The PDK used here is IHP SG13G2 with a modified .lib file: the timing, capacitance and power values were changed, while the .lef, .gds and wire RC files are unchanged. All results below are for the modified .lib, and differ from what the original PDK gives.

[src/rtl/note_pkg.sv]
// Shared definitions for the song sequencer: field widths, ROM word layout,
// sequencer state encoding and small helpers for packing/unpacking ROM words.
package note_pkg;

    localparam int NOTE_W   = 6;
    localparam int DUR_W    = 6;
    localparam int ROM_W    = NOTE_W + DUR_W;
    localparam int NOTE_LSB = DUR_W;
    localparam int DUR_LSB  = 0;

    localparam logic [NOTE_W-1:0] REST_NOTE    = '0;
    localparam logic [DUR_W-1:0]  END_DURATION = '0;

    typedef enum logic [2:0] {
        IDLE     = 3'd0,
        FETCH    = 3'd1,
        WAIT_ROM = 3'd2,
        LOAD     = 3'd3,
        ARM      = 3'd4,
        PLAYING  = 3'd5,
        DONE     = 3'd6
    } reader_state_t;

    function automatic logic [NOTE_W-1:0] word_note(input logic [ROM_W-1:0] word);
        return word[NOTE_LSB +: NOTE_W];
    endfunction

    function automatic logic [DUR_W-1:0] word_dur(input logic [ROM_W-1:0] word);
        return word[DUR_LSB +: DUR_W];
    endfunction

    function automatic logic [ROM_W-1:0] make_word(input logic [NOTE_W-1:0] note,
                                                   input logic [DUR_W-1:0]  dur);
        return {note, dur};
    endfunction

endpackage

[src/rtl/song_reader.sv]
// Song sequencer feeding note_player: walks the ROM entry by entry and strobes
// {note, duration} out. Build option SONG_READER_REPEAT_EN loops songs forever.
module song_reader
    import note_pkg::*;
#(
    parameter  int SONG_BITS      = 2,
    parameter  int NOTE_ADDR_BITS = 5,
    localparam int ROM_ADDR_W     = SONG_BITS + NOTE_ADDR_BITS
) (
    input  logic                  clk,
    input  logic                  reset,
    input  logic                  play,
    input  logic [SONG_BITS-1:0]  song,
    input  logic                  done_with_note,
    output logic [ROM_ADDR_W-1:0] rom_addr,
    input  logic [ROM_W-1:0]      rom_data,
    output logic [NOTE_W-1:0]     note_to_load,
    output logic [DUR_W-1:0]      duration_to_load,
    output logic                  load_new_note,
    output logic                  song_done
);

    reader_state_t             state;
    reader_state_t             next_state;
    logic [NOTE_ADDR_BITS-1:0] entry_index;
    logic [NOTE_ADDR_BITS-1:0] index_next;
    logic [SONG_BITS-1:0]      song_latched;
    logic [SONG_BITS-1:0]      latched_next;
    logic                      end_flag;
    logic                      song_changed;
    logic                      capture;
    logic                      strobe_next;
    logic                      done_next;
    logic                      addr_update;

    assign song_changed = (song != song_latched);

    always_comb begin
        next_state   = state;
        index_next   = entry_index;
        latched_next = song_latched;
        capture      = 1'b0;
        strobe_next  = 1'b0;
        done_next    = 1'b0;

        case (state)
            IDLE: begin
                index_next   = '0;
                latched_next = song;
                if (play) begin
                    next_state = FETCH;
                end
            end
            FETCH: begin
                next_state = WAIT_ROM;
            end
            WAIT_ROM: begin
                // Decide the LOAD-cycle strobe/pulse now so both leave a flop.
                next_state  = LOAD;
                capture     = (word_dur(rom_data) != END_DURATION);
                strobe_next = capture;
                done_next   = !capture;
            end
            LOAD: begin
                if (end_flag) begin
`ifdef SONG_READER_REPEAT_EN
                    index_next = '0;
                    next_state = FETCH;
`else
                    next_state = DONE;
`endif
                end else begin
                    next_state = ARM;
                end
            end
            ARM: begin
                next_state = PLAYING;
            end
            PLAYING: begin
                if (done_with_note && play) begin
                    index_next = entry_index + NOTE_ADDR_BITS'(1);
                    if (entry_index == '1) begin
                        done_next = 1'b1;
`ifdef SONG_READER_REPEAT_EN
                        next_state = FETCH;
`else
                        next_state = DONE;
`endif
                    end else begin
                        next_state = FETCH;
                    end
                end
            end
            DONE: begin
                if (!play || song_changed) begin
                    next_state = IDLE;
                end
            end
            default: begin
                next_state = IDLE;
            end
        endcase

        // A new song selection silently abandons whatever is in progress.
        if (state != IDLE && state != DONE && song_changed) begin
            next_state  = IDLE;
            index_next  = entry_index;
            capture     = 1'b0;
            strobe_next = 1'b0;
            done_next   = 1'b0;
        end
    end

    assign addr_update = (state == IDLE) || (next_state == FETCH);

    always_ff @(posedge clk) begin
        if (reset) begin
            state            <= IDLE;
            entry_index      <= '0;
            song_latched     <= '0;
            rom_addr         <= '0;
            note_to_load     <= '0;
            duration_to_load <= '0;
            load_new_note    <= 1'b0;
            song_done        <= 1'b0;
            end_flag         <= 1'b0;
        end else begin
            state         <= next_state;
            entry_index   <= index_next;
            song_latched  <= latched_next;
            load_new_note <= strobe_next;
            song_done     <= done_next;
            if (state == WAIT_ROM) begin
                end_flag <= (word_dur(rom_data) == END_DURATION);
            end
            // Outputs keep the last real note; end markers never overwrite them.
            if (capture) begin
                note_to_load     <= word_note(rom_data);
                duration_to_load <= word_dur(rom_data);
            end
            if (addr_update) begin
                rom_addr <= {latched_next, index_next};
            end
        end
    end

endmodule

[config.mk]
export PLATFORM = ihp-sg13g2
export DESIGN_NAME = song_reader
export DESIGN_NICKNAME = d
export VERILOG_FILES = /design/src/rtl/note_pkg.sv /design/src/rtl/song_reader.sv
export SDC_FILE = /design/constraint.sdc
export NUM_CORES = 1
export LEC_CHECK = 0
export ABC_CLOCK_PERIOD_IN_PS = 2100
export BUFFER_PORTS_ARGS = -buffer_cell sg13g2_buf_2
export CELL_PAD_IN_SITES_DETAIL_PLACEMENT = 0
export CELL_PAD_IN_SITES_GLOBAL_PLACEMENT = 1
export CORE_AREA = 30 30 118 121
export DETAILED_ROUTE_END_ITERATION = 10
export DIE_AREA = 0 0 148 151
export HOLD_SLACK_MARGIN = 0.1
export LIB_FILES = /design/modified/sg13g2_stdcell_typ_1p20V_25C.lib
export PLACE_DENSITY_LB_ADDON = 0.1
export SYNTH_ARGS = -nofsm -noshare
export SYNTH_HDL_FRONTEND = slang
export SYNTH_SLANG_ARGS = --single-unit
export TNS_END_PERCENT = 10
[constraint.sdc]
create_clock -name clk -period 2.1 [get_ports clk]
set_input_delay 0.21 -clock clk [delete_from_list [all_inputs] [get_ports clk]]
set_output_delay 0.21 -clock clk [all_outputs]
set_load 0.02 [all_outputs]
[ihp-sg13g2_excerpts/config.mk]
# Some lines of ihp-sg13g2/config.mk
# A value set with ?= is a default, which the design's own settings replace.
export DONT_USE_CELLS += \
sg13g2_lgcp_1 \
sg13g2_sighold \
sg13g2_slgcp_1 \
sg13g2_dfrbp_2
export CORE_MARGIN ?= 17.5
export PLACE_DENSITY ?= 0.65
export MIN_ROUTING_LAYER    ?= Metal2
export MAX_ROUTING_LAYER    ?= Metal5
[ihp-sg13g2_excerpts/tech.lef]
# Some lines of ihp-sg13g2/lef/sg13g2_tech.lef
LAYER Metal2
  TYPE ROUTING ;
  DIRECTION VERTICAL ;
  PITCH 0.48 ;
  WIDTH 0.20 ;
END Metal2
LAYER Metal3
  TYPE ROUTING ;
  DIRECTION HORIZONTAL ;
  PITCH 0.42 ;
  WIDTH 0.20 ;
END Metal3
LAYER Metal4
  TYPE ROUTING ;
  DIRECTION VERTICAL ;
  PITCH 0.48 ;
  WIDTH 0.20 ;
END Metal4
LAYER Metal5
  TYPE ROUTING ;
  DIRECTION HORIZONTAL ;
  PITCH 0.42 ;
  WIDTH 0.20 ;
END Metal5
# Some lines of ihp-sg13g2/lef/sg13g2_stdcell.lef
SITE CoreSite
  CLASS CORE ;
  SIZE 0.48 BY 3.78 ;
END CoreSite
[ihp-sg13g2_excerpts/setRC.tcl]
# Some lines of ihp-sg13g2/setRC.tcl
# Resistance in kohm and capacitance in pF, per um of wire. Final timing uses extracted values instead.
set_layer_rc -layer Metal2 -resistance 2.53519E-03 -capacitance 1.69121E-04
set_layer_rc -layer Metal3 -resistance 1.54329E-03 -capacitance 1.82832E-04
set_layer_rc -layer Metal4 -resistance 6.31424E-04 -capacitance 1.66454E-04
set_layer_rc -layer Metal5 -resistance 6.84051E-04 -capacitance 8.57431E-05
set_wire_rc -signal -resistance 2.07259E-03 -capacitance 1.73072E-04
set_wire_rc -clock -resistance 2.48603E-03 -capacitance 1.44812E-04
[ihp-sg13g2_excerpts/modified/cells.lib]
/* modified .lib: these are not the original PDK's values */
/* Excerpt of the modified library that the flow read. Cells: for some kinds of gate, the type with
   the most instances after synthesis of run 1. It also covers part of the worst setup path after
   layout of run 1. Delay tables are given for some arcs of that path, cut to the rows and columns
   near its slews and loads. Where several tables fit an arc's edges, the slowest sets its delay;
   tables that set no delay on this path are left out. The other tables are samples, cut to their
   first index points. Other cells, attributes and tables are omitted. */
/* /design/modified/sg13g2_stdcell_typ_1p20V_25C.lib (modified) */
library (sg13g2_stdcell_typ_1p20V_25C) {
  delay_model : table_lookup;
  capacitive_load_unit (1,pf);
  leakage_power_unit : "1pW";
  time_unit : "1ns";
  voltage_unit : "1V";
  nom_voltage : 1.2;
  power_lut_template (POWER_7x7ds1) {
    variable_1 : input_transition_time;
    variable_2 : total_output_net_capacitance;
  }
  lu_table_template (TIMING_DELAY_7x7ds1) {
    variable_1 : input_net_transition;
    variable_2 : total_output_net_capacitance;
  }
  power_lut_template (passive_POWER_7x1ds1) {
    variable_1 : input_transition_time;
  }
  cell (sg13g2_a21oi_1) {
    area : 9.072;
    cell_leakage_power : 92.7264;
    pin (Y) {
      direction : "output";
      function : "!((A1*A2)+B1)";
      max_capacitance : 0.3;
      internal_power () {
        related_pin : "B1";
        rise_power (POWER_7x7ds1) {
          index_1 ("0.0186, 0.0966");
          index_2 ("0.001, 0.0234, 0.039");
          values ( \
            "0.00121263, 0.00145457, 0.00143226", \
            "0.00118049, 0.00132001, 0.00134598" \
          );
        }
      }
    }
    pin (A1) {
      direction : "input";
      capacitance : 0.00373726;
      rise_capacitance : 0.00370254;
      fall_capacitance : 0.00377198;
    }
    pin (A2) {
      direction : "input";
      capacitance : 0.00378137;
      rise_capacitance : 0.00383882;
      fall_capacitance : 0.00372392;
    }
    pin (B1) {
      direction : "input";
      capacitance : 0.00356908;
      rise_capacitance : 0.00365651;
      fall_capacitance : 0.00348166;
    }
  }
  cell (sg13g2_a22oi_1) {
    area : 10.8486;
    pin (Y) {
      direction : "output";
      function : "!((A1*A2)+(B1*B2))";
      max_capacitance : 0.3;
      timing () {
        related_pin : "B1";
        timing_sense : negative_unate;
        timing_type : combinational;
        when : "(A1 * !A2)";
        cell_rise (TIMING_DELAY_7x7ds1) {
          index_1 ("0.0966, 0.174");
          index_2 ("0.001, 0.0234, 0.039");
          values ( \
            "0.111244, 0.286038, 0.400948", \
            "0.137735, 0.329735, 0.445572" \
          );
        }
      }
    }
    pin (A1) {
      direction : "input";
      capacitance : 0.00384848;
      rise_capacitance : 0.00381991;
      fall_capacitance : 0.00387705;
    }
    pin (A2) {
      direction : "input";
      capacitance : 0.00383866;
      rise_capacitance : 0.00390235;
      fall_capacitance : 0.00377497;
    }
    pin (B1) {
      direction : "input";
      capacitance : 0.00376696;
      rise_capacitance : 0.00393706;
      fall_capacitance : 0.00359687;
    }
    pin (B2) {
      direction : "input";
      capacitance : 0.00373908;
      rise_capacitance : 0.0038177;
      fall_capacitance : 0.00366048;
    }
  }
  cell (sg13g2_and3_1) {
    area : 12.7008;
    cell_leakage_power : 155.462;
    pin (X) {
      direction : "output";
      function : "(A*B*C)";
      max_capacitance : 0.3;
      timing () {
        related_pin : "A";
        timing_sense : positive_unate;
        timing_type : combinational;
        cell_rise (TIMING_DELAY_7x7ds1) {
          index_1 ("0.0186, 0.0966");
          index_2 ("0.001, 0.0234, 0.039");
          values ( \
            "0.14474, 0.266468, 0.337248", \
            "0.195937, 0.318487, 0.389731" \
          );
        }
      }
    }
    pin (A) {
      direction : "input";
      capacitance : 0.00248501;
      rise_capacitance : 0.00247803;
      fall_capacitance : 0.00249197;
    }
    pin (B) {
      direction : "input";
      capacitance : 0.00246412;
      rise_capacitance : 0.0025054;
      fall_capacitance : 0.00242284;
    }
    pin (C) {
      direction : "input";
      capacitance : 0.00247203;
      rise_capacitance : 0.00252508;
      fall_capacitance : 0.00241898;
    }
  }
  cell (sg13g2_buf_1) {
    area : 7.2576;
    pin (X) {
      direction : "output";
      function : "A";
      max_capacitance : 0.3;
      timing () {
        related_pin : "A";
        timing_sense : positive_unate;
        timing_type : combinational;
        cell_fall (TIMING_DELAY_7x7ds1) {
          index_1 ("0.0966, 0.174, 0.3294");
          index_2 ("0.0234, 0.039");
          values ( \
            "0.189041, 0.235523", \
            "0.217407, 0.264034", \
            "0.258803, 0.305304" \
          );
        }
      }
    }
    pin (A) {
      direction : "input";
      capacitance : 0.00185598;
      rise_capacitance : 0.00188004;
      fall_capacitance : 0.00183192;
    }
  }
  cell (sg13g2_buf_4) {
    area : 14.5152;
    cell_leakage_power : 199.039;
    pin (X) {
      direction : "output";
      function : "A";
      max_capacitance : 1.2;
    }
    pin (A) {
      direction : "input";
      capacitance : 0.00303576;
      rise_capacitance : 0.00316454;
      fall_capacitance : 0.00290699;
    }
  }
  cell (sg13g2_dfrbpq_1) {
    area : 48.9888;
    cell_leakage_power : 403.308;
    pin (Q) {
      direction : "output";
      function : "IQ";
      max_capacitance : 0.3;
      timing () {
        related_pin : "CLK";
        timing_sense : non_unate;
        timing_type : rising_edge;
        cell_rise (TIMING_DELAY_7x7ds1) {
          index_1 ("0.0186, 0.0966");
          index_2 ("0.001, 0.0234");
          values ( \
            "0.175069, 0.248143", \
            "0.217149, 0.290866" \
          );
        }
      }
    }
    pin (CLK) {
      direction : "input";
      capacitance : 0.00288047;
      rise_capacitance : 0.00308812;
      fall_capacitance : 0.0026382;
      internal_power () {
        rise_power (passive_POWER_7x1ds1) {
          index_1 ("0.0186, 0.0966, 0.174");
          values ( \
            "0.00618621, 0.00596988, 0.00598466" \
          );
        }
      }
    }
    pin (D) {
      direction : "input";
      capacitance : 0.0014764;
      rise_capacitance : 0.00146591;
      fall_capacitance : 0.00148691;
    }
    pin (RESET_B) {
      direction : "input";
      capacitance : 0.00529013;
      rise_capacitance : 0.00530045;
      fall_capacitance : 0.00528152;
    }
    ff (IQ,IQN) {
      clear : "RESET_B'";
      clocked_on : "CLK";
      next_state : "D";
    }
  }
  cell (sg13g2_inv_1) {
    area : 5.4432;
    cell_leakage_power : 44.1022;
    pin (Y) {
      direction : "output";
      function : "!(A)";
      max_capacitance : 0.3;
      timing () {
        related_pin : "A";
        timing_sense : negative_unate;
        timing_type : combinational;
        cell_rise (TIMING_DELAY_7x7ds1) {
          index_1 ("0.0186, 0.0966, 0.174");
          index_2 ("0.001, 0.0234, 0.039");
          values ( \
            "0.0302301, 0.124798, 0.188361", \
            "0.0585551, 0.187247, 0.253343", \
            "0.0727052, 0.236714, 0.310518" \
          );
        }
      }
    }
    pin (A) {
      direction : "input";
      capacitance : 0.00298215;
      rise_capacitance : 0.00303597;
      fall_capacitance : 0.00292834;
    }
  }
  cell (sg13g2_mux2_1) {
    area : 18.144;
    cell_leakage_power : 145.34;
    pin (X) {
      direction : "output";
      function : "(!S*A0)+(S*A1)";
      max_capacitance : 0.3;
      timing () {
        related_pin : "A0";
        timing_sense : positive_unate;
        timing_type : combinational;
        cell_rise (TIMING_DELAY_7x7ds1) {
          index_1 ("0.0186, 0.0966, 0.174");
          index_2 ("0.001, 0.0234");
          values ( \
            "0.106535, 0.201764", \
            "0.154424, 0.250102", \
            "0.187012, 0.283894" \
          );
        }
      }
      internal_power () {
        related_pin : "S";
        rise_power (POWER_7x7ds1) {
          index_1 ("0.0186, 0.0966, 0.174");
          index_2 ("0.001, 0.0234, 0.039");
          values ( \
            "0.00889523, 0.00926822, 0.00929517", \
            "0.00880572, 0.0091598, 0.00921703", \
            "0.00877515, 0.00905984, 0.0091202" \
          );
        }
      }
    }
    pin (A0) {
      direction : "input";
      capacitance : 0.00297519;
      rise_capacitance : 0.00302062;
      fall_capacitance : 0.00292975;
    }
    pin (A1) {
      direction : "input";
      capacitance : 0.00308653;
      rise_capacitance : 0.00313178;
      fall_capacitance : 0.00304128;
    }
    pin (S) {
      direction : "input";
      capacitance : 0.00540383;
      rise_capacitance : 0.00545335;
      fall_capacitance : 0.00535431;
    }
  }
  cell (sg13g2_nand2_1) {
    area : 7.2576;
    cell_leakage_power : 95.0574;
    pin (Y) {
      direction : "output";
      function : "!(A*B)";
      max_capacitance : 0.3;
    }
    pin (A) {
      direction : "input";
      capacitance : 0.00245304;
      rise_capacitance : 0.00248849;
      fall_capacitance : 0.00241759;
    }
    pin (B) {
      direction : "input";
      capacitance : 0.0025314;
      rise_capacitance : 0.00263163;
      fall_capacitance : 0.00243117;
    }
  }
  cell (sg13g2_nand2_2) {
    area : 10.8864;
    pin (Y) {
      direction : "output";
      function : "!(A*B)";
      max_capacitance : 0.6;
      timing () {
        related_pin : "B";
        timing_sense : negative_unate;
        timing_type : combinational;
        cell_fall (TIMING_DELAY_7x7ds1) {
          index_1 ("0.174, 0.3294");
          index_2 ("0.001, 0.0468, 0.078");
          values ( \
            "0.0827498, 0.235993, 0.318189", \
            "0.102302, 0.296596, 0.388659" \
          );
        }
      }
    }
    pin (A) {
      direction : "input";
      capacitance : 0.00475288;
      rise_capacitance : 0.00483159;
      fall_capacitance : 0.00467418;
    }
    pin (B) {
      direction : "input";
      capacitance : 0.00485616;
      rise_capacitance : 0.00505946;
      fall_capacitance : 0.00465286;
    }
  }
  cell (sg13g2_nor2b_1) {
    area : 9.072;
    cell_leakage_power : 85.9703;
    pin (Y) {
      direction : "output";
      function : "!(A+!B_N)";
      max_capacitance : 0.3;
    }
    pin (A) {
      direction : "input";
      capacitance : 0.00353741;
      rise_capacitance : 0.00362683;
      fall_capacitance : 0.00344799;
    }
    pin (B_N) {
      direction : "input";
      capacitance : 0.00274178;
      rise_capacitance : 0.00277832;
      fall_capacitance : 0.00270525;
    }
  }
  cell (sg13g2_nor2b_2) {
    area : 12.7008;
    pin (Y) {
      direction : "output";
      function : "!(A+!B_N)";
      max_capacitance : 0.6;
      timing () {
        related_pin : "A";
        timing_sense : negative_unate;
        timing_type : combinational;
        cell_rise (TIMING_DELAY_7x7ds1) {
          index_1 ("0.0186, 0.0966, 0.174");
          index_2 ("0.001, 0.0468");
          values ( \
            "0.0414746, 0.225339", \
            "0.0692622, 0.273028", \
            "0.0832993, 0.31836" \
          );
        }
      }
    }
    pin (A) {
      direction : "input";
      capacitance : 0.0068627;
      rise_capacitance : 0.00705186;
      fall_capacitance : 0.00667355;
    }
    pin (B_N) {
      direction : "input";
      capacitance : 0.00324337;
      rise_capacitance : 0.00329727;
      fall_capacitance : 0.00318946;
    }
  }
  cell (sg13g2_o21ai_1) {
    area : 9.072;
    cell_leakage_power : 88.648;
    pin (Y) {
      direction : "output";
      function : "!((A1+A2)*B1)";
      max_capacitance : 0.3;
      timing () {
        related_pin : "A1";
        timing_sense : negative_unate;
        timing_type : combinational;
        cell_rise (TIMING_DELAY_7x7ds1) {
          index_1 ("0.0186, 0.0966, 0.174");
          index_2 ("0.001, 0.0234, 0.039");
          values ( \
            "0.0668415, 0.223627, 0.330984", \
            "0.0953483, 0.256032, 0.363672", \
            "0.113884, 0.283765, 0.391799" \
          );
        }
      }
    }
    pin (A1) {
      direction : "input";
      capacitance : 0.0028321;
      rise_capacitance : 0.00290991;
      fall_capacitance : 0.00275429;
    }
    pin (A2) {
      direction : "input";
      capacitance : 0.0028061;
      rise_capacitance : 0.00296313;
      fall_capacitance : 0.00264907;
    }
    pin (B1) {
      direction : "input";
      capacitance : 0.00269609;
      rise_capacitance : 0.00277168;
      fall_capacitance : 0.0026205;
    }
  }
  cell (sg13g2_or2_1) {
    area : 9.072;
    cell_leakage_power : 73.5328;
    pin (X) {
      direction : "output";
      function : "(A+B)";
      max_capacitance : 0.3;
      timing () {
        related_pin : "B";
        timing_sense : positive_unate;
        timing_type : combinational;
        cell_fall (TIMING_DELAY_7x7ds1) {
          index_1 ("0.174, 0.3294");
          index_2 ("0.001, 0.0234");
          values ( \
            "0.180026, 0.265989", \
            "0.222351, 0.312179" \
          );
        }
      }
    }
    pin (A) {
      direction : "input";
      capacitance : 0.00202437;
      rise_capacitance : 0.00201663;
      fall_capacitance : 0.00203212;
    }
    pin (B) {
      direction : "input";
      capacitance : 0.00188364;
      rise_capacitance : 0.00192615;
      fall_capacitance : 0.00184112;
    }
  }
  cell (sg13g2_tiehi) {
    area : 7.2576;
    cell_leakage_power : 74.9053;
    pin (L_HI) {
      direction : "output";
      function : "1";
    }
  }
  cell (sg13g2_xor2_1) {
    area : 14.5152;
    cell_leakage_power : 173.728;
    pin (X) {
      direction : "output";
      function : "(A^B)";
      max_capacitance : 0.3;
      timing () {
        related_pin : "B";
        timing_sense : non_unate;
        timing_type : combinational;
        cell_fall (TIMING_DELAY_7x7ds1) {
          index_1 ("0.0186, 0.0966, 0.174");
          index_2 ("0.001, 0.0234");
          values ( \
            "0.0655938, 0.225374", \
            "0.114933, 0.295898", \
            "0.145728, 0.3582" \
          );
        }
      }
    }
    pin (A) {
      direction : "input";
      capacitance : 0.00666451;
      rise_capacitance : 0.00674383;
      fall_capacitance : 0.00658518;
    }
    pin (B) {
      direction : "input";
      capacitance : 0.00595731;
      rise_capacitance : 0.00605145;
      fall_capacitance : 0.00586316;
    }
  }
}
The following results are with the modified .lib, not the original.
-- After elaboration in Yosys (flattened, before gate mapping)
Cells that the tools add are included.
Widths: inputs -> output; s select.
- register bits after elaboration: 32
- bits of input ports: 18
- output and inout bits: 21
- $add $sub $neg: 1
- eq/ne operators: 10
- mux-type cells: 16
- reduce and logical (&&, ||, !) cells: 12
- operator list (cell ; count):
    $pmux 3 s7 ; 1
    $mux 3 ; 5
    $mux 5 ; 2
    $pmux 5 s2 ; 1
    $eq 3x3->1 const B ; 3
    $eq 3x1->1 const B ; 2
    $eq 3x2->1 const B ; 2
    $logic_not 6->1 ; 1
    $reduce_bool 6->1 ; 1
    $add 5x1->5 const B ; 1
    $eq 5x5->1 const B ; 1
    $mux 1 ; 4
    $mux 2 ; 2
    $logic_and 1x1->1 ; 3
    $logic_not 3->1 ; 1
    $ne 3x3->1 const B ; 1
    $reduce_bool 3->1 ; 1
    $logic_not 1->1 ; 2
    $logic_or 1x1->1 ; 2
    $ne 2x2->1 ; 1
    $pmux 1 s2 ; 1
    $reduce_or 2->1 ; 1

-- Logic depth before layout (Yosys ltp)
Gate-level depths: netlist of run 1.
- word-level depth: 7
- mapped depth: 8
- depth with buffers taken out: 6

-- Worst setup path before layout of run 1
OpenSTA, ideal clock, no wires.
- path kind: input to register
- start point: input port song[1]
- end point: register note_to_load[3]
- setup time: 0.150 ns
- data arrival time: 1.468 ns
- data required time: 1.950 ns
- path slack: 0.482 ns
- stages: 8
- path buffers: 2
- cells stage by stage: xor2_1 -> or2_1 -> buf_4 -> nor2b_2 -> nand2_2 -> buf_8 -> mux2_1 -> nor2b_1
- word-level cells in the longest chain between the ends: 3
- RTL lines (element ; line ; text):
    from (decl) ; song_reader.sv:13 ; input logic [SONG_BITS-1:0] song,
    $ne 2x2->1 ; song_reader.sv:36 ; assign song_changed = (song != song_latched);
    $logic_and 1x1->1 ; song_reader.sv:105 ; if (state != IDLE && state != DONE && song_changed) begin
    $mux 1 ; song_reader.sv:105 ;
    to (signal assigned) ; song_reader.sv:138 ; note_to_load <= word_note(rom_data);
    to (decl) ; song_reader.sv:17 ; output logic [NOTE_W-1:0] note_to_load,
No other way between the ends.
A chain may end at the register's enable or synchronous reset.

-- Worst setup path in the final report of run 1
- start point: register song_latched[0]
- end point: register duration_to_load[4]
- word-level cells in the longest chain between the ends: 3
- RTL lines (element ; line ; text):
    from (decl) ; song_reader.sv:27 ; logic [SONG_BITS-1:0] song_latched;
    from (signal assigned) ; song_reader.sv:130 ; song_latched <= latched_next;
    $ne 2x2->1 ; song_reader.sv:36 ;
    $logic_and 1x1->1 ; song_reader.sv:105 ;
    $mux 1 ; song_reader.sv:105 ;
    to (signal assigned) ; song_reader.sv:139 ; duration_to_load <= word_dur(rom_data);
    to (decl) ; song_reader.sv:18 ; output logic [DUR_W-1:0] duration_to_load,
No other way between the ends.

-- Cells and area after synthesis of run 1, for the excerpt's cell types
- cells by type (cell ; count ; total area (um2)):
    dfrbpq_1 ; 32 ; 1567.6
    nand2_1 ; 18 ; 130.6
    a21oi_1 ; 17 ; 154.2
    nor2b_1 ; 16 ; 145.2
    mux2_1 ; 11 ; 199.6
    o21ai_1 ; 8 ; 72.6
    a22oi_1 ; 4 ; 43.4
    buf_4 ; 3 ; 43.5
    xor2_1 ; 3 ; 43.5
    or2_1 ; 3 ; 27.2
    buf_1 ; 3 ; 21.8
    and3_1 ; 2 ; 25.4
    nor2b_2 ; 1 ; 12.7
    nand2_2 ; 1 ; 10.9
    tiehi ; 1 ; 7.3
    inv_1 ; 1 ; 5.4
    other types (15) ; 43 ; 462.7
    all cells ; 167 ; 2973.7

-- Cell delays on the worst setup path of the routed design of run 1
With extracted wires. A load is pins plus wire; the timer also models wire resistance, so a delay can differ from the table's value at that load.
- path kind: register to register
- launch clock arrival: 0.2931 ns
- arcs (cell ; timing arc ; edge in and out ; input wire delay (ns) ; slew at the input (ns) ; load (pF) ; arc delay (ns) ; output arrival (ns)):
    dfrbpq_1 ; CLK -> Q ; rise -> rise ; 0.0000 ; 0.0532 ; 0.0118 ; 0.2289 ; 0.5220
    xor2_1 ; B -> X ; rise -> fall ; 0.0002 ; 0.0636 ; 0.0217 ; 0.2529 ; 0.7751
    or2_1 ; B -> X ; fall -> fall ; 0.0002 ; 0.2409 ; 0.0221 ; 0.2804 ; 1.0557
    nor2b_2 ; A -> Y ; fall -> rise ; 0.0006 ; 0.1144 ; 0.0362 ; 0.2339 ; 1.2902
    nand2_2 ; B -> Y ; rise -> fall ; 0.0005 ; 0.2334 ; 0.0448 ; 0.2510 ; 1.5417
    buf_1 ; A -> X ; fall -> fall ; 0.0010 ; 0.2042 ; 0.0307 ; 0.2467 ; 1.7893
    a22oi_1 ; B1 -> Y ; fall -> rise ; 0.0007 ; 0.1360 ; 0.0047 ; 0.1548 ; 1.9449
    nor2_1 ; B -> Y ; rise -> fall ; 0.0000 ; 0.1196 ; 0.0026 ; 0.0711 ; 2.0160
- data arrival time: 2.0160 ns
- data required time: 2.2578 ns
- path slack: 0.2418 ns

The following results are with the modified .lib, not the original.
==> results of run 1 <==
[layer usage]
| layer | up-vias | GRT usage | share of wire | wire length, um |
|---|---|---|---|---|
| Metal1 | 729 | - | - | - |
| Metal2 | 595 | 0.0950 | 0.56 | 3360 |
| Metal3 | 12 | 0.0619 | 0.44 | 2650 |
| Metal4 | 0 | 0 | 0.0060 | 36 |
| Metal5 | - | 0 | 0 | 0 |
[cell type report]
class | instances | area (um^2)
clock buffer | 9 | 131
fill | 481 | 4270
inverter | 1 | 5.44
multi-input combinational | 124 | 1290
sequential | 32 | 1570
tie | 32 | 232
timing repair buffer | 50 | 435
[cell usage in the layout (no fill, tap or decap)]
master | netlist | layout
a21o_1 | 1 | 1
a21oi_1 | 17 | 17
a21oi_2 | 1 | 1
a221oi_1 | 1 | 1
a22oi_1 | 4 | 4
and2_1 | 1 | 1
and3_1 | 2 | 2
and4_1 | 1 | 1
buf_1 | 3 | 10
buf_2 | 2 | 40
buf_4 | 3 | 9
dfrbpq_1 | 32 | 32
inv_1 | 1 | 1
mux2_1 | 11 | 11
mux2_2 | 3 | 3
nand2_1 | 18 | 18
nand2_2 | 1 | 1
nand2b_1 | 5 | 5
nand3b_1 | 4 | 4
nand4_1 | 2 | 2
nor2_1 | 11 | 11
nor2_2 | 2 | 2
nor2b_1 | 16 | 16
nor2b_2 | 1 | 1
nor3_1 | 6 | 6
nor4_1 | 2 | 2
o21ai_1 | 8 | 8
or2_1 | 3 | 3
tiehi | 1 | 32
xor2_1 | 3 | 3
[logic make-up (layout without fill, tap and decap cells)]
| family | after synthesis | in the layout |
|---|---|---|
| other cells | 1 | 32 |
| xor+xnor | 3 | 3 |
| simple gates | 75 | 75 |
| flops | 32 | 32 |
| buf+inv | 10 | 60 |
| mux | 14 | 14 |
| compound gates | 32 | 32 |
[metrics by stage]
stage | total power, mW | hold slack [ps] | setup slack [ps]
after global placement | 0.633 | 341 | 186
after detailed placement | 0.636 | 349 | 159
after global routing | 0.948 | 141 | 57.6
after floorplan | 0.596 | 291 | 482
final | 0.896 | 161 | 242
after CTS | 0.909 | 145 | 221
[worst paths after layout]
| kind | cells past startpoint | from | end |
|---|---|---|---|
| worst max register to register | 7 | song_latched[0] | duration_to_load[4] |
| worst min-delay path | 3 | rom_data[5] | duration_to_load[5] |
| worst max-delay path | 7 | song_latched[0] | duration_to_load[4] |
| worst min register to register | 2 | duration_to_load[5] | duration_to_load[5] |
[worst min-delay path, stage by stage]
cell and delay, ps:
buf_2 90, nand2_1 50, a21oi_1 70
[flip-flops by register name (all words and copies together), names as in the netlist]
register          count
end_flag              1
song_latched          2
rom_addr              7
note_to_load          6
load_new_note         1
song_done             1
duration_to_load      6
entry_index           5
state                 3
[power breakdown]
group / total (mW) / switching (mW) / internal, mW
combinational: 0.142 / 0.0857 / 0.0564
sequential: 0.486 / 0.0102 / 0.476
clock: 0.267 / 0.135 / 0.132
==> results.py, run 1 <==
metrics = {
    "job": {
        "drv_cap": 0,
    },
    "floorplanning": {
        "die-area_um2": 22300,
        "row_count": 24,
        "die-width_um": 148,
        "ios": 39,
        "initial_core_util": 0.375,
        "fp.dieH_um": 151,
        "coreArea_um2": 7930,
        "tapCellCount": 0,
    },
    "timing": {
        "relSlewSlack": 0.853,
        "fin_tns_setup_ps": 0,
        "fmax_mhz": 538,
        "maxSlewViolCount": 0,
        "fin_crit_ps": 1860,
        "setup-violations-final": 0,
        "hold_viol_final": 0,
        "min_period_over_period": 0.885,
        "clock_skew_ps": 5.63,
        "grt_setup_unrepaired": "false",
        "worstMarginPinSlew_ps": 369,
        "drv_fanout": 0,
    },
    "drt": {
        "drtPass1Iterations": 4,
        "antenna_left": 0,
        "drt-total-wl_um": 6040,
        "wl_per_cell_um": 24.4,
        "drt-initial-drc-count": 50,
        "vias_per_cell": 5.39,
        "drc": 0,
        "num_vias": 1336,
    },
    "synthesis": {
        "synth_xor_area_frac": 0.0146,
        "ys_top_cells_by_area": "dfrbpq_1, mux2_1, a21oi_1",
        "synth_area_um2": 2970,
        "synth.most_common_cell": "dfrbpq_1",
        "avgSynthCellArea_um2": 17.8,
        "yosys_warnings": 1,
        "synth.area.mux_share": 0.0873,
        "yosys.area.top_type": "dfrbpq_1",
        "synth_top_area_share": 0.527,
        "synth_cell_types": 31,
        "synthTopCellsByCount": "dfrbpq_1, nand2_1, a21oi_1",
        "synth_comb_area_leader": "simple AND/OR/NAND/NOR gates",
        "ys_ff_latch": 32,
        "synth_compound_area_frac": 0.105,
        "yosysSeqAreaShare": 0.527,
        "synthSimpleGateAreaFrac": 0.226,
        "synth-main-ff-cell": "dfrbpq_1",
        "synth_cells": 167,
    },
    "global_route": {
        "grt_usage": 0.0383,
        "grt_pass1_vias": 1383,
        "grt-ovfl-total": 0,
        "grt_first_pass_wirelength_um": 9140,
        "grt_max_degree": 9,
        "antenna_found_initial": 0,
    },
    "pwr": {
        "leakage_nw": 339,
        "p_per_area_nw_per_um2": 245,
        "max-vdd-ir-drop_v": 0.00200,
    },
    "placement": {
        "dp_hpwl_um": 5020,
        "dpl_cell_area_um2": 3530,
        "portBuffers": 38,
        "dp_cells": 239,
        "gp_congestion": 0.530,
    },
    "status": {
        "status": "finished clean",
    },
    "critical_path": {
        "cp_slowest_cell": "or2_1",
        "path_delay_family": "simple AND/OR/NAND/NOR gates",
        "cp-end-kind": "register",
        "r2r_setup_slack_ps": 240,
        "start_kind": "register",
        "path_max_fanout": 7,
        "crit_type": "register to register",
        "cp.required_ps": 2260,
        "critPathMaxStageDelay_ps": 280,
        "crit_chain": "xor2_1, or2_1, nor2b_2, nand2_2, buf_1, a22oi_1, nor2_1",
        "worstPathBufferInverterCount": 1,
        "cp.arrival_ps": 2020,
    },
    "cts": {
        "cts_tree": "built",
        "ctsHoldBuffers": 0,
        "cts_root_buf": "buf_4",
        "clockBufferDepth": 2,
        "clock_sinks": 32,
        "h-tree-depth": 3,
        "cts_resized": 0,
        "insertion_delay_ps": 290,
        "cts-buffers-inserted": 9,
        "cts_setup_buffers": 0,
        "clkSlewWorstSetupHoldPaths_ps": 50,
    },
    "min_path": {
        "holdCritPathClass": "primary input to register",
    },
    "layout": {
        "areaGrowthSynthToFinish_pct": 23.0,
        "drive_above_1_share": 0.230,
        "antenna_cells": 0,
        "post-route-util": 0.462,
        "stdcell_count": 248,
        "finalInstanceArea_um2": 3660,
        "final_nets": 268,
    },
}
(Power assumes the default switching activity.)
==> run 2, diff against run 1 <==
--- a/config.mk
+++ b/config.mk
@@ -5,13 +5,15 @@
 export SDC_FILE = /design/constraint.sdc
 export NUM_CORES = 1
 export LEC_CHECK = 0
+export ABC_AREA = 1
 export ABC_CLOCK_PERIOD_IN_PS = 2100
 export BUFFER_PORTS_ARGS = -buffer_cell sg13g2_buf_2
 export CELL_PAD_IN_SITES_DETAIL_PLACEMENT = 0
 export CELL_PAD_IN_SITES_GLOBAL_PLACEMENT = 1
-export CORE_AREA = 30 30 118 121
+export CORE_AREA = 24 24 117 120
 export DETAILED_ROUTE_END_ITERATION = 10
-export DIE_AREA = 0 0 148 151
+export DIE_AREA = 0 0 141 144
+export GPL_TIMING_DRIVEN = 1
 export HOLD_SLACK_MARGIN = 0.1
 export LIB_FILES = /design/modified/sg13g2_stdcell_typ_1p20V_25C.lib
 export PLACE_DENSITY_LB_ADDON = 0.1
The following results are with the modified .lib, not the original.
==> results.py, run 2 <==
metrics = {
    "timing": {
        "clock_skew_ps": 5.43,
        "drv_fanout": 0,
        "min_period_over_period": 0.804,
        "grt_setup_unrepaired": "false",
        "fin_tns_setup_ps": 0,
        "maxSlewViolCount": 0,
        "fmax_mhz": 593,
        "fin_crit_ps": 1690,
        "setup-violations-final": 0,
        "hold_viol_final": 0,
        "worstMarginPinSlew_ps": 389,
        "relSlewSlack": 0.845,
        "setup_slack_ps": 412,
    },
    "synthesis": {
        "synth_top_area_share": 0.473,
        "ys_top_cells_by_area": "dfrbpq_1, nand2_1, inv_1",
        "synth_cell_types": 22,
        "synth-main-ff-cell": "dfrbpq_1",
        "synth_cells": 246,
        "synthSimpleGateAreaFrac": 0.268,
        "ys_ff_latch": 32,
        "synth_area_um2": 3310,
        "synth.area.mux_share": 0,
        "synth.most_common_cell": "inv_1",
        "synthTopCellsByCount": "inv_1, nand2_1, dfrbpq_1",
        "yosys.area.top_type": "dfrbpq_1",
        "synth_xor_area_frac": 0,
        "yosysSeqAreaShare": 0.473,
        "synth_compound_area_frac": 0.105,
        "yosys_warnings": 1,
        "synth_comb_area_leader": "simple AND/OR/NAND/NOR gates",
        "avgSynthCellArea_um2": 13.5,
    },
    "placement": {
        "portBuffers": 38,
        "dp_hpwl_um": 4770,
        "gp_congestion": 0.498,
        "pre_cts_slack_ps": 421,
    },
    "pwr": {
        "netSwitchingFraction": 0.379,
        "max-vdd-ir-drop_v": 0.00610,
        "p_switching_uw": 505,
        "p_per_area_nw_per_um2": 338,
        "clock_power_share": 0.203,
        "power_frac_seq": 0.447,
        "pwr-share-comb": 0.351,
        "leakage_nw": 347,
        "p_int_uw": 826,
    },
    "drt": {
        "drc": 0,
        "drt-total-wl_um": 5890,
        "drtPass1Iterations": 4,
        "num_vias": 1534,
        "wl_per_cell_um": 18.1,
        "antenna_left": 0,
        "drt-initial-drc-count": 79,
        "vias_per_cell": 4.71,
    },
    "critical_path": {
        "critPathMaxStageDelay_ps": 290,
        "cp_slowest_cell": "buf_2",
        "cp-end-kind": "register",
        "path_max_fanout": 8,
        "start_kind": "register",
        "crit_chain": "inv_1, nand2_2, nand2_2, inv_2, nand2_2, nand2_2, nor2_2, buf_2, inv_1, nor2_1",
        "cpMostUsedCell": "nand2_2",
        "cp.arrival_ps": 1850,
        "crit_type": "register to register",
        "cp.required_ps": 2260,
    },
    "floorplanning": {
        "ios": 39,
        "initial_core_util": 0.394,
        "tapCellCount": 0,
        "die-area_um2": 20300,
        "die-width_um": 141,
        "coreArea_um2": 8400,
        "fp.dieH_um": 144,
        "row_count": 24,
    },
    "cts": {
        "cts_resized": 0,
        "cts-buffers-inserted": 9,
        "insertion_delay_ps": 310,
        "clkSlewWorstSetupHoldPaths_ps": 50,
        "cts_root_buf": "buf_4",
        "h-tree-depth": 3,
        "clockBufferDepth": 2,
        "clock_sinks": 32,
        "cts_tree": "built",
    },
    "global_route": {
        "grt-ovfl-total": 0,
        "antenna_found_initial": 0,
        "grt_usage": 0.0432,
        "grt_max_degree": 9,
        "grt_pass1_vias": 1647,
        "grt_first_pass_wirelength_um": 9510,
    },
    "layout": {
        "reg_top3": "rom_addr (7), duration_to_load (6), note_to_load (6)",
        "areaGrowthSynthToFinish_pct": 18.8,
        "antenna_cells": 0,
        "final_cell_mix": "inv_1, nand2_1, buf_2, dfrbpq_1, tiehi",
        "drive_above_1_share": 0.206,
        "fill_cells": 550,
        "final_nets": 346,
        "top_register": "rom_addr",
        "largest_reg_flops": 7,
        "final_common_cell": "inv_1",
    },
    "job": {
        "drv_cap": 0,
    },
    "min_path": {
        "holdCritPathClass": "primary input to register",
    },
    "status": {
        "status": "finished clean",
    },
}
==> run 2: changes by cell type after synthesis, moves of 11 or more <==
cell     previous run  this run
a21oi_1            17         4
nand2_1            18        53
mux2_1             11         0
nor2b_1            16         2
inv_1               1        59
o21ai_1             8        23
nand3_1             0        18
==> run 2: critical path: cells and delay by family, from the launching register on <==
kind	cells	cell delay, ps
buffers and inverters	4	590
and+or+nand+nor	6	710
DFF	1	240
==> run 2: path summary, 6_finish.rpt <==
path,startpoint,to,slack [ps],cells past startpoint
setup reg to reg,state[2],load_new_note,410,10
hold reg to reg,note_to_load[1],note_to_load[1],380,2
setup / recovery,state[2],load_new_note,410,10
hold / removal,rom_data[7],note_to_load[1],130,3
==> run 2: stage by stage <==
stage / hold WS (ps) / utilization / area [um^2] / std cells / power [mW]
after CTS: 103 / 0.467 / 3920 / 325 / 1.36
after floorplan: 279 / - / 3540 / 277 / 0.970
after detailed placement: 368 / 0.451 / 3790 / 316 / 1.08
after global placement: 369 / 0.451 / 3790 / 316 / 1.08
after global routing: 101 / 0.469 / 3940 / 326 / 1.46
final: 131 / 0.469 / 3940 / 326 / 1.33
==> run 2: per-layer routing <==
layer | track usage | wire [um] | vias up
Metal4 | 0 | 52 | 0
Metal3 | 0.0731 | 2720 | 8
Metal5 | 0 | 0 | -
Metal1 | - | - | 896
Metal2 | 0.102 | 3120 | 630
==> run 2: cell type report <==
| type | instances | area (um^2) | area share |
|---|---|---|---|
| clock buffers | 9 | 131 | 0.0332 |
| inverters | 63 | 350 | 0.0889 |
| multi-input cells | 143 | 1240 | 0.314 |
| flip-flops and latches | 32 | 1570 | 0.398 |
| tie cells | 32 | 232 | 0.0590 |
| repair buffers | 47 | 423 | 0.107 |
==> run 2: what timing repair did <==
| item | in CTS | in global routing |
|---|---|---|
| setup buffers | 0 | 0 |
| endpoints found under the hold margin | 0 | 3 |
| hold buffers | 0 | 1 |
==> run 2: power by group through the flow <==
stage	Clock, mW	Combinational, mW	Sequential, mW
2_1_floorplan	0	0.322	0.648
3_3_place_gp	0	0.480	0.603
3_5_place_dp	0	0.475	0.605
4_1_cts	0.283	0.477	0.597
5_1_grt	0.314	0.540	0.608
6_report	0.270	0.467	0.595
==> run 2: cells by family after synthesis <==
logic type	after synthesis
buffers and inverters	70
DFF	32
AOI/OAI and AO/OA	34
other	1
and+or+nand+nor	109
==> run 3, diff against run 2 <==
--- a/config.mk
+++ b/config.mk
@@ -5,14 +5,14 @@
 export SDC_FILE = /design/constraint.sdc
 export NUM_CORES = 1
 export LEC_CHECK = 0
-export ABC_AREA = 1
-export ABC_CLOCK_PERIOD_IN_PS = 2100
+export ABC_AREA = 0
+export ABC_CLOCK_PERIOD_IN_PS = 1500
 export BUFFER_PORTS_ARGS = -buffer_cell sg13g2_buf_2
 export CELL_PAD_IN_SITES_DETAIL_PLACEMENT = 0
 export CELL_PAD_IN_SITES_GLOBAL_PLACEMENT = 1
-export CORE_AREA = 24 24 117 120
+export CORE_AREA = 24 24 113 116
 export DETAILED_ROUTE_END_ITERATION = 10
-export DIE_AREA = 0 0 141 144
+export DIE_AREA = 0 0 137 140
 export GPL_TIMING_DRIVEN = 1
 export HOLD_SLACK_MARGIN = 0.1
 export LIB_FILES = /design/modified/sg13g2_stdcell_typ_1p20V_25C.lib
==> constraint.sdc (replaced) <==
create_clock -name clk -period 1.5 [get_ports clk]
set_input_delay 0.15 -clock clk [delete_from_list [all_inputs] [get_ports clk]]
set_output_delay 0.15 -clock clk [all_outputs]
set_load 0.02 [all_outputs]
The following results are with the modified .lib, not the original.
==> results.py, run 3 (synthesized netlist as in run 1, its figures left out) <==
metrics = {
    "floorplanning": {
        "tapCellCount": 0,
        "ios": 39,
        "coreArea_um2": 7720,
        "die-area_um2": 19200,
        "fp.dieH_um": 140,
        "row_count": 23,
        "die-width_um": 137,
        "initial_core_util": 0.385,
    },
    "timing": {
        "fin_tns_setup_ps": -1090,
        "hold_viol_final": 0,
        "maxSlewViolCount": 0,
        "grt_setup_unrepaired": "true",
        "min_period_over_period": 1.11,
        "setup_slack_ps": -159,
        "fin_crit_ps": 1660,
        "drv_fanout": 0,
        "worstMarginPinSlew_ps": 276,
        "clock_skew_ps": 5.72,
        "setup-violations-final": 16,
        "fmax_mhz": 603,
        "whs_ps": 126,
        "relSlewSlack": 0.890,
    },
    "drt": {
        "wl_per_cell_um": 21.0,
        "drtPass1Iterations": 4,
        "num_vias": 1463,
        "antenna_left": 0,
        "vias_per_cell": 5.03,
        "drt-initial-drc-count": 43,
        "drc": 0,
        "drt-total-wl_um": 6110,
    },
    "pwr": {
        "leakage_nw": 284,
        "p_per_area_nw_per_um2": 319,
        "power_frac_seq": 0.522,
        "power.total_mw": 1.30,
        "pwr-share-comb": 0.186,
        "max-vdd-ir-drop_v": 0.00306,
        "netSwitchingFraction": 0.260,
        "clock_power_share": 0.292,
        "p_int_uw": 958,
        "p_switching_uw": 337,
    },
    "cts": {
        "clkSlewWorstSetupHoldPaths_ps": 50,
        "cts_tree": "built",
        "cts_root_buf": "buf_4",
        "cts-buffers-inserted": 9,
        "insertion_delay_ps": 300,
        "clockBufferDepth": 2,
        "clock_sinks": 32,
        "h-tree-depth": 3,
    },
    "critical_path": {
        "cp.arrival_ps": 1820,
        "r2r_setup_slack_ps": -160,
        "rr_endpoint": "rom_addr[3]",
        "cp-end-kind": "register",
        "crit_type": "register to register",
        "crit_chain": "xor2_1, buf_1, nor4_2, or2_1, a21oi_2, a21oi_2, mux2_1",
        "r2r-start": "song_latched[1]",
        "critPathMaxStageDelay_ps": 300,
        "cp.required_ps": 1660,
        "crit_start": "song_latched[1]",
        "cp_slowest_cell": "mux2_1",
        "start_kind": "register",
        "reg2regPathDepth": 7,
        "cpMostUsedCell": "a21oi_2",
        "path_max_fanout": 7,
    },
    "placement": {
        "dp_cells": 275,
        "pre_cts_slack_ps": -223,
        "dp_hpwl_um": 4930,
        "gp_congestion": 0.500,
        "portBuffers": 38,
    },
    "global_route": {
        "antenna_found_initial": 0,
        "grt_pass1_vias": 1564,
        "grt_first_pass_wirelength_um": 9430,
        "grt_usage": 0.0444,
        "grt_max_degree": 9,
        "grt-ovfl-total": 0,
    },
    "layout": {
        "top_register": "rom_addr",
        "final_cell_mix": "buf_1, buf_2, tiehi, dfrbpq_1, nand2_1",
        "largest_reg_flops": 7,
        "final_nets": 311,
        "antenna_cells": 0,
        "fill_cells": 475,
        "final_common_cell": "buf_1",
        "areaGrowthSynthToFinish_pct": 36.6,
        "reg_top3": "rom_addr (7), duration_to_load (6), note_to_load (6)",
        "stdcell_count": 291,
        "drive_above_1_share": 0.237,
    },
    "status": {
        "status": "finished with violations",
        "failed_checks": "negative setup slack",
    },
    "min_path": {
        "hold_depth": 3,
        "hold_path_startpoint": "song[0]",
        "holdCritPathClass": "primary input to register",
        "hold_end": "song_latched[0]",
    },
    "job": {
        "drv_cap": 0,
    },
}
## run 3: changes by cell type in the layout (fill, tap and decap cells not counted), sizes merged, moves of 4 or more
| cell | previous run | this run |
|---|---|---|
| a21oi | 11 | 18 |
| a22oi | 0 | 4 |
| buf | 55 | 98 |
| inv | 63 | 1 |
| mux2 | 0 | 14 |
| nand2 | 58 | 19 |
| nand3 | 18 | 0 |
| nor2 | 19 | 13 |
| nor2b | 2 | 17 |
| nor3 | 0 | 6 |
| o21ai | 23 | 8 |
## run 3: routing by layer
layer | track usage | part of all wire | routed length [um]
Metal4 | 0 | 0.019 | 114
Metal5 | 0 | 0 | 0
Metal3 | 0.0703 | 0.42 | 2540
Metal2 | 0.113 | 0.57 | 3450
## run 3: area by class of cell
type | instances | area [um^2] | share of cell area
flip-flops and latches | 32 | 1570 | 0.386
clock buffers | 9 | 131 | 0.0322
repair buffers | 93 | 795 | 0.196
inverters | 1 | 5.44 | 0.00134
tie cells | 32 | 232 | 0.0572
multi-input cells | 124 | 1330 | 0.327
## run 3: worst max path at each step
| stage | endpoint |
|---|---|
| after global placement | rom_addr[4] |
| final | rom_addr[3] |
| after floorplan | note_to_load[3] |
| after detailed placement | rom_addr[3] |
| after CTS | rom_addr[3] |
| after global routing | rom_addr[3] |
## run 3: worst max-delay path: cells and delay by family, from the launching register on
| family | cells | cell delay [ps] |
|---|---|---|
| compound gates | 2 | 340 |
| xor+xnor | 1 | 210 |
| buf+inv | 1 | 150 |
| flops | 1 | 220 |
| mux | 1 | 300 |
| simple gates | 2 | 300 |
## run 3: per-stage QoR
| stage | util | area (um^2) |
|---|---|---|
| floorplan | - | 3200 |
| global placement | 0.491 | 3790 |
| detailed placement | 0.491 | 3790 |
| CTS | 0.519 | 4000 |
| global route | 0.526 | 4060 |
| finish | 0.526 | 4060 |
## run 3: power groups by stage
| stage | clock (mW) | combinational, mW | sequential [mW] |
|---|---|---|---|
| 2_1_floorplan | 0 | 0.141 | 0.693 |
| 5_1_grt | 0.424 | 0.271 | 0.679 |
| 4_1_cts | 0.390 | 0.234 | 0.676 |
| 6_report | 0.378 | 0.241 | 0.677 |
| 3_5_place_dp | 0 | 0.225 | 0.686 |
| 3_3_place_gp | 0 | 0.222 | 0.685 |
## run 3: repair_timing
item	4_1_cts	5_1_grt
setup buffers	0	3
setup endpoints to repair	20	25
hold buffers	4	0
pin swaps	3	8
hold endpoints to repair	4	0
resized for setup	3	8
